$ cat config.mk
export PLATFORM = ihp-sg13g2
export DESIGN_NAME = hermes_input_buffer
export DESIGN_NICKNAME = d
export VERILOG_FILES = /design/src/rtl/hermes_input_buffer.sv
export SDC_FILE = /design/constraint.sdc
export NUM_CORES = 1
export LEC_CHECK = 0
export BUFFER_PORTS_ARGS = -buffer_cell sg13g2_buf_4
export CAP_MARGIN = 20
export CORE_ASPECT_RATIO = 0.5
export CORE_MARGIN = 35
export CORE_UTILIZATION = 45
export DETAILED_ROUTE_END_ITERATION = 8
export GPL_ROUTABILITY_DRIVEN = 1
export PLACE_DENSITY = 0.68
export SLEW_MARGIN = 30
export SYNTH_ARGS = -nofsm -noshare
export SYNTH_HDL_FRONTEND = slang
export SYNTH_SLANG_ARGS = --single-unit
$ cat constraint.sdc
create_clock -name clk_i -period 1.33 [get_ports clk_i]
set_input_delay 0.0665 -clock clk_i [delete_from_list [all_inputs] [get_ports clk_i]]
set_output_delay 0.0665 -clock clk_i [all_outputs]
set_load 0.02 [all_outputs]
$ cat src/rtl/hermes_input_buffer.sv
// -----------------------------------------------------------------------------
// hermes_input_buffer
// Per-port input buffer of the Hermes router. Flits arriving from the upstream
// link are queued in a circular FIFO. When a packet header reaches the FIFO head,
// a routing request goes to the switch control. After the grant, the buffer
// streams header, size and payload flits to the crossbar, with sending_o high
// for the whole packet.
//
// Ports:
//   clk_i     in   clock, rising edge
//   rst_ni    in   asynchronous active-low reset
//   rx_i      in   upstream flit valid
//   data_i    in   upstream flit
//   credit_o  out  FIFO not full (upstream may send)
//   req_o     out  routing request to switch control
//   ack_i     in   routing grant, one-cycle pulse
//   sending_o out  packet transmission in progress
//   tx_o      out  flit valid toward crossbar
//   data_o    out  FIFO head flit (header target in [15:0] while req_o high)
//   credit_i  in   downstream space available
// -----------------------------------------------------------------------------
module hermes_input_buffer #(
    parameter int unsigned FLIT_SIZE   = 32,
    parameter int unsigned BUFFER_SIZE = 8
) (
    input  logic                 clk_i,
    input  logic                 rst_ni,
    input  logic                 rx_i,
    input  logic [FLIT_SIZE-1:0] data_i,
    output logic                 credit_o,
    output logic                 req_o,
    input  logic                 ack_i,
    output logic                 sending_o,
    output logic                 tx_o,
    output logic [FLIT_SIZE-1:0] data_o,
    input  logic                 credit_i
);

    localparam int unsigned PTR_W = $clog2(BUFFER_SIZE);
    localparam int unsigned CNT_W = PTR_W + 1;

    typedef enum logic [2:0] {
        S_IDLE    = 3'd0,
        S_REQ     = 3'd1,
        S_HEADER  = 3'd2,
        S_SIZE    = 3'd3,
        S_PAYLOAD = 3'd4
    } state_t;

    state_t               r_state;
    state_t               w_next_state;
    logic [FLIT_SIZE-1:0] r_mem [BUFFER_SIZE];
    logic [PTR_W-1:0]     r_head;
    logic [PTR_W-1:0]     r_tail;
    logic [CNT_W-1:0]     r_count;
    logic [FLIT_SIZE-1:0] r_flits;
    logic                 w_wr;
    logic                 w_rd;
    logic                 w_empty;
    logic                 w_full;

    // FIFO status and handshakes
    assign w_empty  = (r_count == '0);
    assign w_full   = (r_count == CNT_W'(BUFFER_SIZE));
    assign credit_o = !w_full;
    assign w_wr     = rx_i && !w_full;
    assign w_rd     = tx_o && credit_i;
    assign data_o   = r_mem[r_head];

    // Flit storage; a write while full is dropped by w_wr
    always_ff @(posedge clk_i or negedge rst_ni) begin
        if (!rst_ni) begin
            for (int unsigned i = 0; i < BUFFER_SIZE; i++) begin
                r_mem[i] <= '0;
            end
        end else if (w_wr) begin
            r_mem[r_tail] <= data_i;
        end
    end

    // Pointers wrap naturally because BUFFER_SIZE is a power of two
    always_ff @(posedge clk_i or negedge rst_ni) begin
        if (!rst_ni) begin
            r_head  <= '0;
            r_tail  <= '0;
            r_count <= '0;
        end else begin
            if (w_wr) begin
                r_tail <= r_tail + PTR_W'(1);
            end
            if (w_rd) begin
                r_head <= r_head + PTR_W'(1);
            end
            case ({w_wr, w_rd})
                2'b10:   r_count <= r_count + CNT_W'(1);
                2'b01:   r_count <= r_count - CNT_W'(1);
                default: r_count <= r_count;
            endcase
        end
    end

    // Remaining payload flits: loaded from the size flit, decremented per transfer
    always_ff @(posedge clk_i or negedge rst_ni) begin
        if (!rst_ni) begin
            r_flits <= '0;
        end else if (w_rd) begin
            if (r_state == S_SIZE) begin
                r_flits <= data_o;
            end else if (r_state == S_PAYLOAD) begin
                r_flits <= r_flits - FLIT_SIZE'(1);
            end
        end
    end

    // State register
    always_ff @(posedge clk_i or negedge rst_ni) begin
        if (!rst_ni) begin
            r_state <= S_IDLE;
        end else begin
            r_state <= w_next_state;
        end
    end

    // Next-state logic
    always_comb begin
        w_next_state = r_state;
        case (r_state)
            S_IDLE: begin
                if (!w_empty) begin
                    w_next_state = S_REQ;
                end
            end
            S_REQ: begin
                if (ack_i) begin
                    w_next_state = S_HEADER;
                end
            end
            S_HEADER: begin
                if (w_rd) begin
                    w_next_state = S_SIZE;
                end
            end
            S_SIZE: begin
                if (w_rd) begin
                    w_next_state = (data_o != '0) ? S_PAYLOAD : S_IDLE;
                end
            end
            S_PAYLOAD: begin
                if (w_rd && (r_flits == FLIT_SIZE'(1))) begin
                    w_next_state = S_IDLE;
                end
            end
            default: w_next_state = S_IDLE;
        endcase
    end

    // Output decode from registered state; req_o and tx_o are mutually exclusive
    always_comb begin
        req_o     = 1'b0;
        sending_o = 1'b0;
        tx_o      = 1'b0;
        case (r_state)
            S_REQ: begin
                req_o = 1'b1;
            end
            S_HEADER, S_SIZE, S_PAYLOAD: begin
                sending_o = 1'b1;
                tx_o      = !w_empty;
            end
            default: begin
                req_o     = 1'b0;
                sending_o = 1'b0;
                tx_o      = 1'b0;
            end
        endcase
    end

endmodule

==> results.cfg, run 1 <==
[place]
io_buffers = 72
gp_congestion = 0.466
pre_cts_slack_ps = -363
dp_hpwl_mm = 41.8

[layout]
layout-drive-gt1-share_pct = 24.4
diodes = 0
layout_common_cells = mux2_1, dfrbpq_1, buf_1
layout_commonest_cell = mux2_1
fin_nets = 1586
n_fill_cell = 2670
area_delta_synth_final_pct = 30.5

[sta]
fin_crit_ps = 1690
rsz0062_at_grt = yes
slew_headroom_pct = 89.1
fmaxAchievable_mhz = 592
setup_ws_ps = -360
holdWs_ps = 32.5
slew_viol_final = 0
setup_viol = 48
clock_skew_ps = 3.69
fin_crit_sh_pct = 127
drv_fanout = 0
worstMarginPinSlew_ps = 274
finalHoldViolCount = 0

[worst_setup_path]
critPathRequiredTime_ps = 1460
cp_num_buf_inv = 3
critPathKind = flop to flop
cp_max_fo = 7
crit_family = simple AND/OR/NAND/NOR gates
critPathMaxStageDelay_ps = 250
arrival_ps = 1820
crit_chain = buf_8 > buf_2 > mux2_1 > mux4_1 > nor4_2 > nand4_1 > buf_2 > nor4_2 > o21ai_1
start_kind = flop
crit_slowest_cell = mux4_1
cp-end-kind = flop

[yosys]
synthCells = 1135
syn_nets = 1172
synth_cell_type_count = 38
ys_ff_latch = 301
synth-seq-area-share_pct = 54.8
synth_warnings = 1
syn_area_um2 = 26900
avgSynthCellArea_um2 = 23.7

[global_route]
grt_max_degree = 9
overflow = 0
grt_pass1_wl_mm = 84.3
antenna_found_initial = 0
grt_use_total_pct = 7.11
grt_pass1_vias = 11000

[floorplanning]
coreArea_um2 = 58800
dieArea_um2 = 101000
die_y_um = 243
ioPinCount = 73
row_count = 45
tapCellCount = 0
dieWidth_um = 416
initial_core_util_pct = 45.8

[clock_tree]
cts-root-buf = buf_16
h-tree-depth = 3
cts_made_buffers = 47
clk_pin_slew_worst_paths_ps = 20
clkSinkCount = 301
cts.path.max_buffers = 3
cts_tree = done
clk_latency_ps = 270

[detailed_routing]
drt_pass1_iterations = 5
vias = 10500
wl_metal4_mm = 1.16
drt_first_iter_violations = 501
drtAntennaViolNets = 0
routed_via_density = 6.76
drt_wl_total_mm = 56.9
metal2_length_mm = 30.2
drcViolationCount = 0
wl_metal3_mm = 25.5
routedWlPerCell_um = 36.7

[run_status]
status = finished with violations
violations = setup timing

[power_and_ir_drop]
p_total_uw = 49400
power_leakage_uw = 1.85
peakVddDrop_v = 0.0182
power_density_nw_per_um2 = 1410

[job]
drv_cap = 0

[min_path]
hold_class = input port to flop
path summary, 6_finish.rpt:
path                                         start                       to  slack, ps  cells past startpoint
max                          r_head[1]$_DFFE_PN0P_   r_state[2]$_DFFE_PN0P_       -360                      9
min                                     data_i[20]   r_mem[180]$_DFFE_PN0P_         30                      2
max reg2reg                  r_head[1]$_DFFE_PN0P_   r_state[2]$_DFFE_PN0P_       -360                      9
min reg2reg                r_flits[12]$_DFFE_PN0P_  r_flits[12]$_DFFE_PN0P_        310                      2
max in group asynchronous                   rst_ni   r_flits[9]$_DFFE_PN0P_        570                      6
min in group asynchronous                   rst_ni  r_flits[22]$_DFFE_PN0P_         70                      1
metrics by stage:
step	setup TNS (ps)	cells	util (%)	instance area (µm²)
5_1_grt	-10710	1550	59.8	35100
4_1_cts	-6380	1519	58.3	34300
3_5_place_dp	-4300	1411	51.7	30400
6_report	-5460	1550	59.8	35100
3_3_place_gp	-3240	1410	51.7	30400
2_1_floorplan	-2660	1135	-	27200
kinds of logic (layout without fill, tap and decap cells):
kind of cell	Yosys count	in the layout	share of synthesized area, %
AO/OA/AOI/OAI	124	124	4.53
XOR/XNOR	10	10	0.539
buffers and inverters	151	566	5.09
flip-flops	301	301	54.8
multiplexers	400	400	29.4
AND/OR/NAND/NOR	149	149	5.67
cell type report:
class                           instances  area, µm²  area share [%]
Timing Repair Buffer                  486       6910            19.7
Multi-Input combinational cell        683      11000            31.4
Inverter                               30        181           0.516
Clock buffer                           50       2250            6.39
Sequential cell                       301      14800            42.0
synth_stat cells, drive strengths merged:
master / n / area share [%]
buf: 121 / 4.5
nand4: 11 / 0.44
a21oi: 38 / 1.3
and4: 4 / 0.22
nand2: 18 / 0.50
nand2b: 10 / 0.36
nand3b: 4 / 0.19
a21o: 6 / 0.28
and2: 9 / 0.30
or2: 3 / 0.10
mux2: 367 / 25
or4: 7 / 0.38
o21ai: 55 / 1.9
and3: 1 / 0.047
xnor2: 10 / 0.54
nand3: 11 / 0.37
dfrbpq: 301 / 55
nor2: 22 / 0.61
a221oi: 5 / 0.27
or3: 5 / 0.24
nor4: 18 / 0.89
nor2b: 6 / 0.22
mux4: 33 / 4.7
inv: 30 / 0.61
nor3: 20 / 0.81
a22oi: 20 / 0.81
flip-flops by register name, indices dropped and copies added, names as in the netlist:
signal	cells
r_mem	256
r_tail	3
r_count	4
r_state	3
r_flits	32
r_head	3
where the power goes:
part           switching [µW]  internal, µW
sequential               1710         18500
clock                    2730          5410
combinational            8290         12800
per-layer routing:
layer   part of all wire [%]  up-vias  GRT usage [%]
Metal3                    45      197           11.7
Metal4                   2.0        2          0.121
Metal2                    53     5067           17.2
Metal1                     -     5218              -
Metal5                 0.081        -              0
timing repair:
item	in CTS	in global routing
hold endpoints to repair	139	1
pin swaps	16	28
setup buffers	34	41
endpoints found under the setup margin	88	215
resized for setup	140	99
hold buffers	30	1
Note: power is estimated with default switching activity, not from simulation.
==> run 2: changes to the inputs <==
--- a/config.mk
+++ b/config.mk
@@ -9,11 +9,10 @@
 export CAP_MARGIN = 20
 export CORE_ASPECT_RATIO = 0.5
 export CORE_MARGIN = 35
-export CORE_UTILIZATION = 45
+export CORE_UTILIZATION = 55
 export DETAILED_ROUTE_END_ITERATION = 8
 export GPL_ROUTABILITY_DRIVEN = 1
-export PLACE_DENSITY = 0.68
-export SLEW_MARGIN = 30
+export PLACE_DENSITY_LB_ADDON = 0.1
 export SYNTH_ARGS = -nofsm -noshare
 export SYNTH_HDL_FRONTEND = slang
 export SYNTH_SLANG_ARGS = --single-unit
==> results.cfg, run 2 (synthesis gave the netlist of run 1 again) <==
[detailed_routing]
wl_metal4_um = 918
wl_metal3_mm = 25.8
drtAntennaViolNets = 0
drt_wl_total_mm = 55.6
routedWlPerCell_um = 36.5
metal2_length_mm = 28.9
drt_first_iter_violations = 565
vias = 10300
dr.max_layer_used = Metal4
drcViolationCount = 0
drt_pass1_iterations = 4
routed_via_density = 6.75

[worst_setup_path]
critPathMaxStageDelay_ps = 230
critPathKind = flop to flop
start_kind = flop
cp-end-kind = flop
arrival_ps = 1760
cp_common_cell = buf_16
cp_max_fo = 8
critPathRequiredTime_ps = 1470
crit_chain = buf_8 > buf_16 > buf_16 > buf_16 > buf_16 > mux4_1 > inv_2 > o21ai_1 > buf_1 > or4_1 > nor4_2 > o21ai_1
crit_slowest_cell = mux4_1
worstRegToRegCells = 12

[global_route]
overflow = 0
antenna_found_initial = 0
grt_use_total_pct = 8.07
grt_pass1_vias = 11200
grt_max_degree = 9
grt_pass1_wl_mm = 83.0

[place]
dp_hpwl_mm = 41.1
io_buffers = 72
pre_cts_slack_ps = -618
gp_congestion = 0.471

[sta]
clock_skew_ps = 8.50
slew_headroom_pct = 90.0
finalHoldViolCount = 0
fmaxAchievable_mhz = 621
drv_fanout = 0
worstMarginPinSlew_ps = 252
slew_viol_final = 0
setup_viol = 74
fin_crit_ps = 1610
setup_ws_ps = -280
rsz0062_at_grt = yes
fin_crit_sh_pct = 121
holdWs_ps = 109

[layout]
layout-drive-gt1-share_pct = 24.2
n_fill_cell = 1707
regMostFlops = r_mem
multiInputGateArea_um2 = 11000
layout_commonest_cell = mux2_1
seqCellArea_um2 = 14700
fin_nets = 1561
largest_register_ffs = 256
diodes = 0
largestRegisters = r_mem x256, r_flits x32, r_count x4
area_delta_synth_final_pct = 31.0
layout_common_cells = mux2_1, dfrbpq_1, buf_1

[min_path]
hold_depth = 4
hold_class = input port to flop

[floorplanning]
die_y_um = 226
dieArea_um2 = 86700
initial_core_util_pct = 57.0
coreArea_um2 = 47200
dieWidth_um = 383
ioPinCount = 73
row_count = 40
tapCellCount = 0

[clock_tree]
clkSinkCount = 301
cts.path.max_buffers = 3
cts_made_buffers = 47
h-tree-depth = 3
cts-root-buf = buf_16
cts_tree = done
clk_latency_ps = 270
clk_pin_slew_worst_paths_ps = 30

[run_status]
status = finished with violations
violations = setup timing

[job]
drv_cap = 0

[power_and_ir_drop]
p_total_uw = 49100
power_leakage_uw = 1.14
power_density_nw_per_um2 = 1390
peakVddDrop_v = 0.0221
[run 2: cell count changes in the layout (fill, tap and decap cells not counted), moves of 4 or more]
cell,delta
buf_1,-28
buf_16,+16
buf_4,+6
buf_8,-19
dfrbpq_1,+4
dfrbpq_2,-4
[run 2: per-stage QoR]
step,instance area [µm²],TNS (ps),utilization [%],cells
after floorplan,27200,-2660,-,1135
after global placement,30400,-6560,64.3,1386
after detailed placement,30400,-12690,64.3,1388
after CTS,34200,-7210,72.4,1501
after global routing,35300,-15680,74.7,1525
final,35300,-6320,74.7,1525
[run 2: area by class of cell]
class                           count  area share [%]
Inverter                           30           0.519
Sequential cell                   301            41.8
Timing Repair Buffer              461            20.1
Multi-Input combinational cell    683            31.2
Clock buffer                       50            6.37
[run 2: layer usage]
layer | GRT usage [%] | up-vias
Metal5 | 0 | -
Metal4 | 0.193 | 0
Metal3 | 14.0 | 158
Metal2 | 18.6 | 4954
Metal1 | - | 5189
[run 2: worst paths after layout]
kind / endpoint / slack [ps] / from
setup / recovery: r_state[2]$_DFFE_PN0P_ / -280 / r_head[1]$_DFFE_PN0P_
setup reg to reg: r_state[2]$_DFFE_PN0P_ / -280 / r_head[1]$_DFFE_PN0P_
max in group asynchronous: r_flits[6]$_DFFE_PN0P_ / 620 / rst_ni
hold / removal: r_head[0]$_DFFE_PN0P_ / 110 / credit_i
hold reg to reg: r_flits[31]$_DFFE_PN0P_ / 300 / r_flits[31]$_DFFE_PN0P_
min in group asynchronous: r_mem[153]$_DFFE_PN0P_ / 120 / rst_ni
[run 2: critical path: cells and delay by family (launching register included)]
family	cells	cell delay (ps)
AO/OA/AOI/OAI	2	180
flip-flops	1	200
buffers and inverters	7	530
AND/OR/NAND/NOR	2	320
multiplexers	1	230
[run 2: power by group]
group | internal, µW | switching [µW] | total, µW
clock network | 5410 | 2730 | 8150
logic | 12700 | 8120 | 20800
registers | 18500 | 1740 | 20200
total | 36600 | 12600 | 49100
[run 2: repair_timing]
| item | in CTS | in global routing |
|---|---|---|
| endpoints found under the hold margin | 194 | 1 |
| gates cloned | 0 | 0 |
| gates resized for setup | 123 | 103 |
| setup buffers | 34 | 31 |
| pin swaps | 26 | 26 |
| setup endpoints to repair | 304 | 293 |
| hold buffers | 32 | 1 |
==> run 3: changes to the inputs <==
--- a/config.mk
+++ b/config.mk
@@ -13,6 +13,8 @@
 export DETAILED_ROUTE_END_ITERATION = 8
 export GPL_ROUTABILITY_DRIVEN = 1
 export PLACE_DENSITY_LB_ADDON = 0.1
+export SETUP_SLACK_MARGIN = 0.3
+export SKIP_CTS_REPAIR_TIMING = 1
 export SYNTH_ARGS = -nofsm -noshare
 export SYNTH_HDL_FRONTEND = slang
 export SYNTH_SLANG_ARGS = --single-unit
==> results.cfg, run 3 (synthesis gave the netlist of run 1 again) <==
[floorplanning]
ioPinCount = 73
die_y_um = 226
coreArea_um2 = 47200
initial_core_util_pct = 57.0
dieArea_um2 = 86700
dieWidth_um = 383
row_count = 40
tapCellCount = 0

[worst_setup_path]
crit_family = simple AND/OR/NAND/NOR gates
start_kind = flop
arrival_ps = 1870
cp-end-kind = flop
crit_path_start = r_head[1]$_DFFE_PN0P_
crit_chain = buf_1 > buf_8 > buf_8 > buf_4 > mux4_1 > nor2b_1 > a221oi_1 > nand4_1 > nor4_2 > o21ai_1
crit_slowest_cell = nand4_1
cp_num_buf_inv = 4
critPathKind = flop to flop
cp_max_fo = 8
cp_common_cell = buf_8
critPathRequiredTime_ps = 1480
critPathMaxStageDelay_ps = 280
worstReg2RegStart = r_head[1]$_DFFE_PN0P_

[sta]
slew_headroom_pct = 89.2
worstMarginPinSlew_ps = 271
fin_crit_sh_pct = 130
fmaxAchievable_mhz = 579
setup_viol = 134
slew_viol_final = 0
clock_skew_ps = 9.88
drv_fanout = 0
rsz0062_at_grt = yes
finalHoldViolCount = 0
setup-tns-final_ps = -7540
setup_ws_ps = -396
fin_crit_ps = 1730

[clock_tree]
clkSinkCount = 301
cts.path.max_buffers = 3
cts_made_buffers = 47
clk_pin_slew_worst_paths_ps = 30
clk_latency_ps = 270
cts_tree = done
h-tree-depth = 3
cts-root-buf = buf_16

[layout]
largest_register_ffs = 256
final_cell_area_um2 = 35800
layout_commonest_cell = mux2_1
area_delta_synth_final_pct = 33.0
largestRegisters = r_mem x256, r_flits x32, r_count x4
final_core_util_pct = 75.8
stdcell_count = 1578
layout_common_cells = mux2_1, dfrbpq_1, buf_1
diodes = 0
regMostFlops = r_mem
layout-drive-gt1-share_pct = 24.5
fin_nets = 1614

[detailed_routing]
drt_wl_total_mm = 56.5
drt_pass1_iterations = 5
drtAntennaViolNets = 0
drt_first_iter_violations = 476
vias = 10500
routedWlPerCell_um = 35.8
routed_via_density = 6.66
drcViolationCount = 0

[global_route]
grt_pass1_wl_mm = 80.8
grt_use_total_pct = 7.86
grt_max_degree = 9
antenna_found_initial = 0
overflow = 0
grt_pass1_vias = 10900

[run_status]
status = finished with violations
violations = setup timing

[power_and_ir_drop]
peakVddDrop_v = 0.0278
p_clk_share_pct = 17.0
p_seq_share_pct = 42.2
power_density_nw_per_um2 = 1340
p_sw_share_pct = 25.7
internal_power_uw = 35600
combinationalPowerShare_pct = 40.8
switching_power_uw = 12300
power_leakage_uw = 1.11

[place]
gp_congestion = 0.474
place_area_um2 = 30400
place_inst = 1403
io_buffers = 72
dp_hpwl_mm = 40.2

[min_path]
hold_start = data_i[11]
hold_class = input port to flop

[job]
drv_cap = 0
==> run 3: changes by cell type in the layout (fill, tap and decap cells not counted), sizes merged <==
| cell | change |
|---|---|
| dlygate4sd3 | -6 |
| buf | +59 |
==> run 3: per-stage QoR <==
stage	hold WS [ps]	power, µW	worst slack, ps
finish	28.5	47900	-396
global route	1.64	49800	-470
CTS	-24.7	44900	-546
detailed placement	290	36700	-528
global placement	287	36300	-485
floorplan	164	30500	-80.4
==> run 3: layer usage <==
layer / wire, µm / up-vias / share of wire, % / global-route usage, %
Metal5: 28 / - / 0.050 / 0
Metal4: 1310 / 4 / 2.3 / 0.0482
Metal3: 25700 / 210 / 45 / 13.4
Metal2: 29500 / 5021 / 52 / 18.5
Metal1: - / 5275 / - / -
==> run 3: final cells by class <==
type                       count  area (µm²)
timing repair buffer         514        7570
multi-input combinational    683       11000
inverter                      30         169
fill                        1696       11400
clock buffer                  50        2250
sequential                   301       14800
==> run 3: power groups by stage <==
stage          registers, µW  logic (µW)  clock network [µW]
2_1_floorplan          19500       11000                   0
3_5_place_dp           20200       16500                   0
5_1_grt                20500       20700                8520
3_3_place_gp           20100       16200                   0
6_report               20200       19500                8170
4_1_cts                20100       16600                8190
==> run 3: worst paths after layout <==
path / endpoint / slack [ps] / depth (start not counted)
max: r_state[2]$_DFFE_PN0P_ / -400 / 10
max reg2reg: r_state[2]$_DFFE_PN0P_ / -400 / 10
min: r_mem[235]$_DFFE_PN0P_ / 30 / 2
max in group asynchronous: r_mem[184]$_DFFE_PN0P_ / 710 / 4
min reg2reg: r_flits[12]$_DFFE_PN0P_ / 300 / 2
min in group asynchronous: r_mem[193]$_DFFE_PN0P_ / 140 / 2
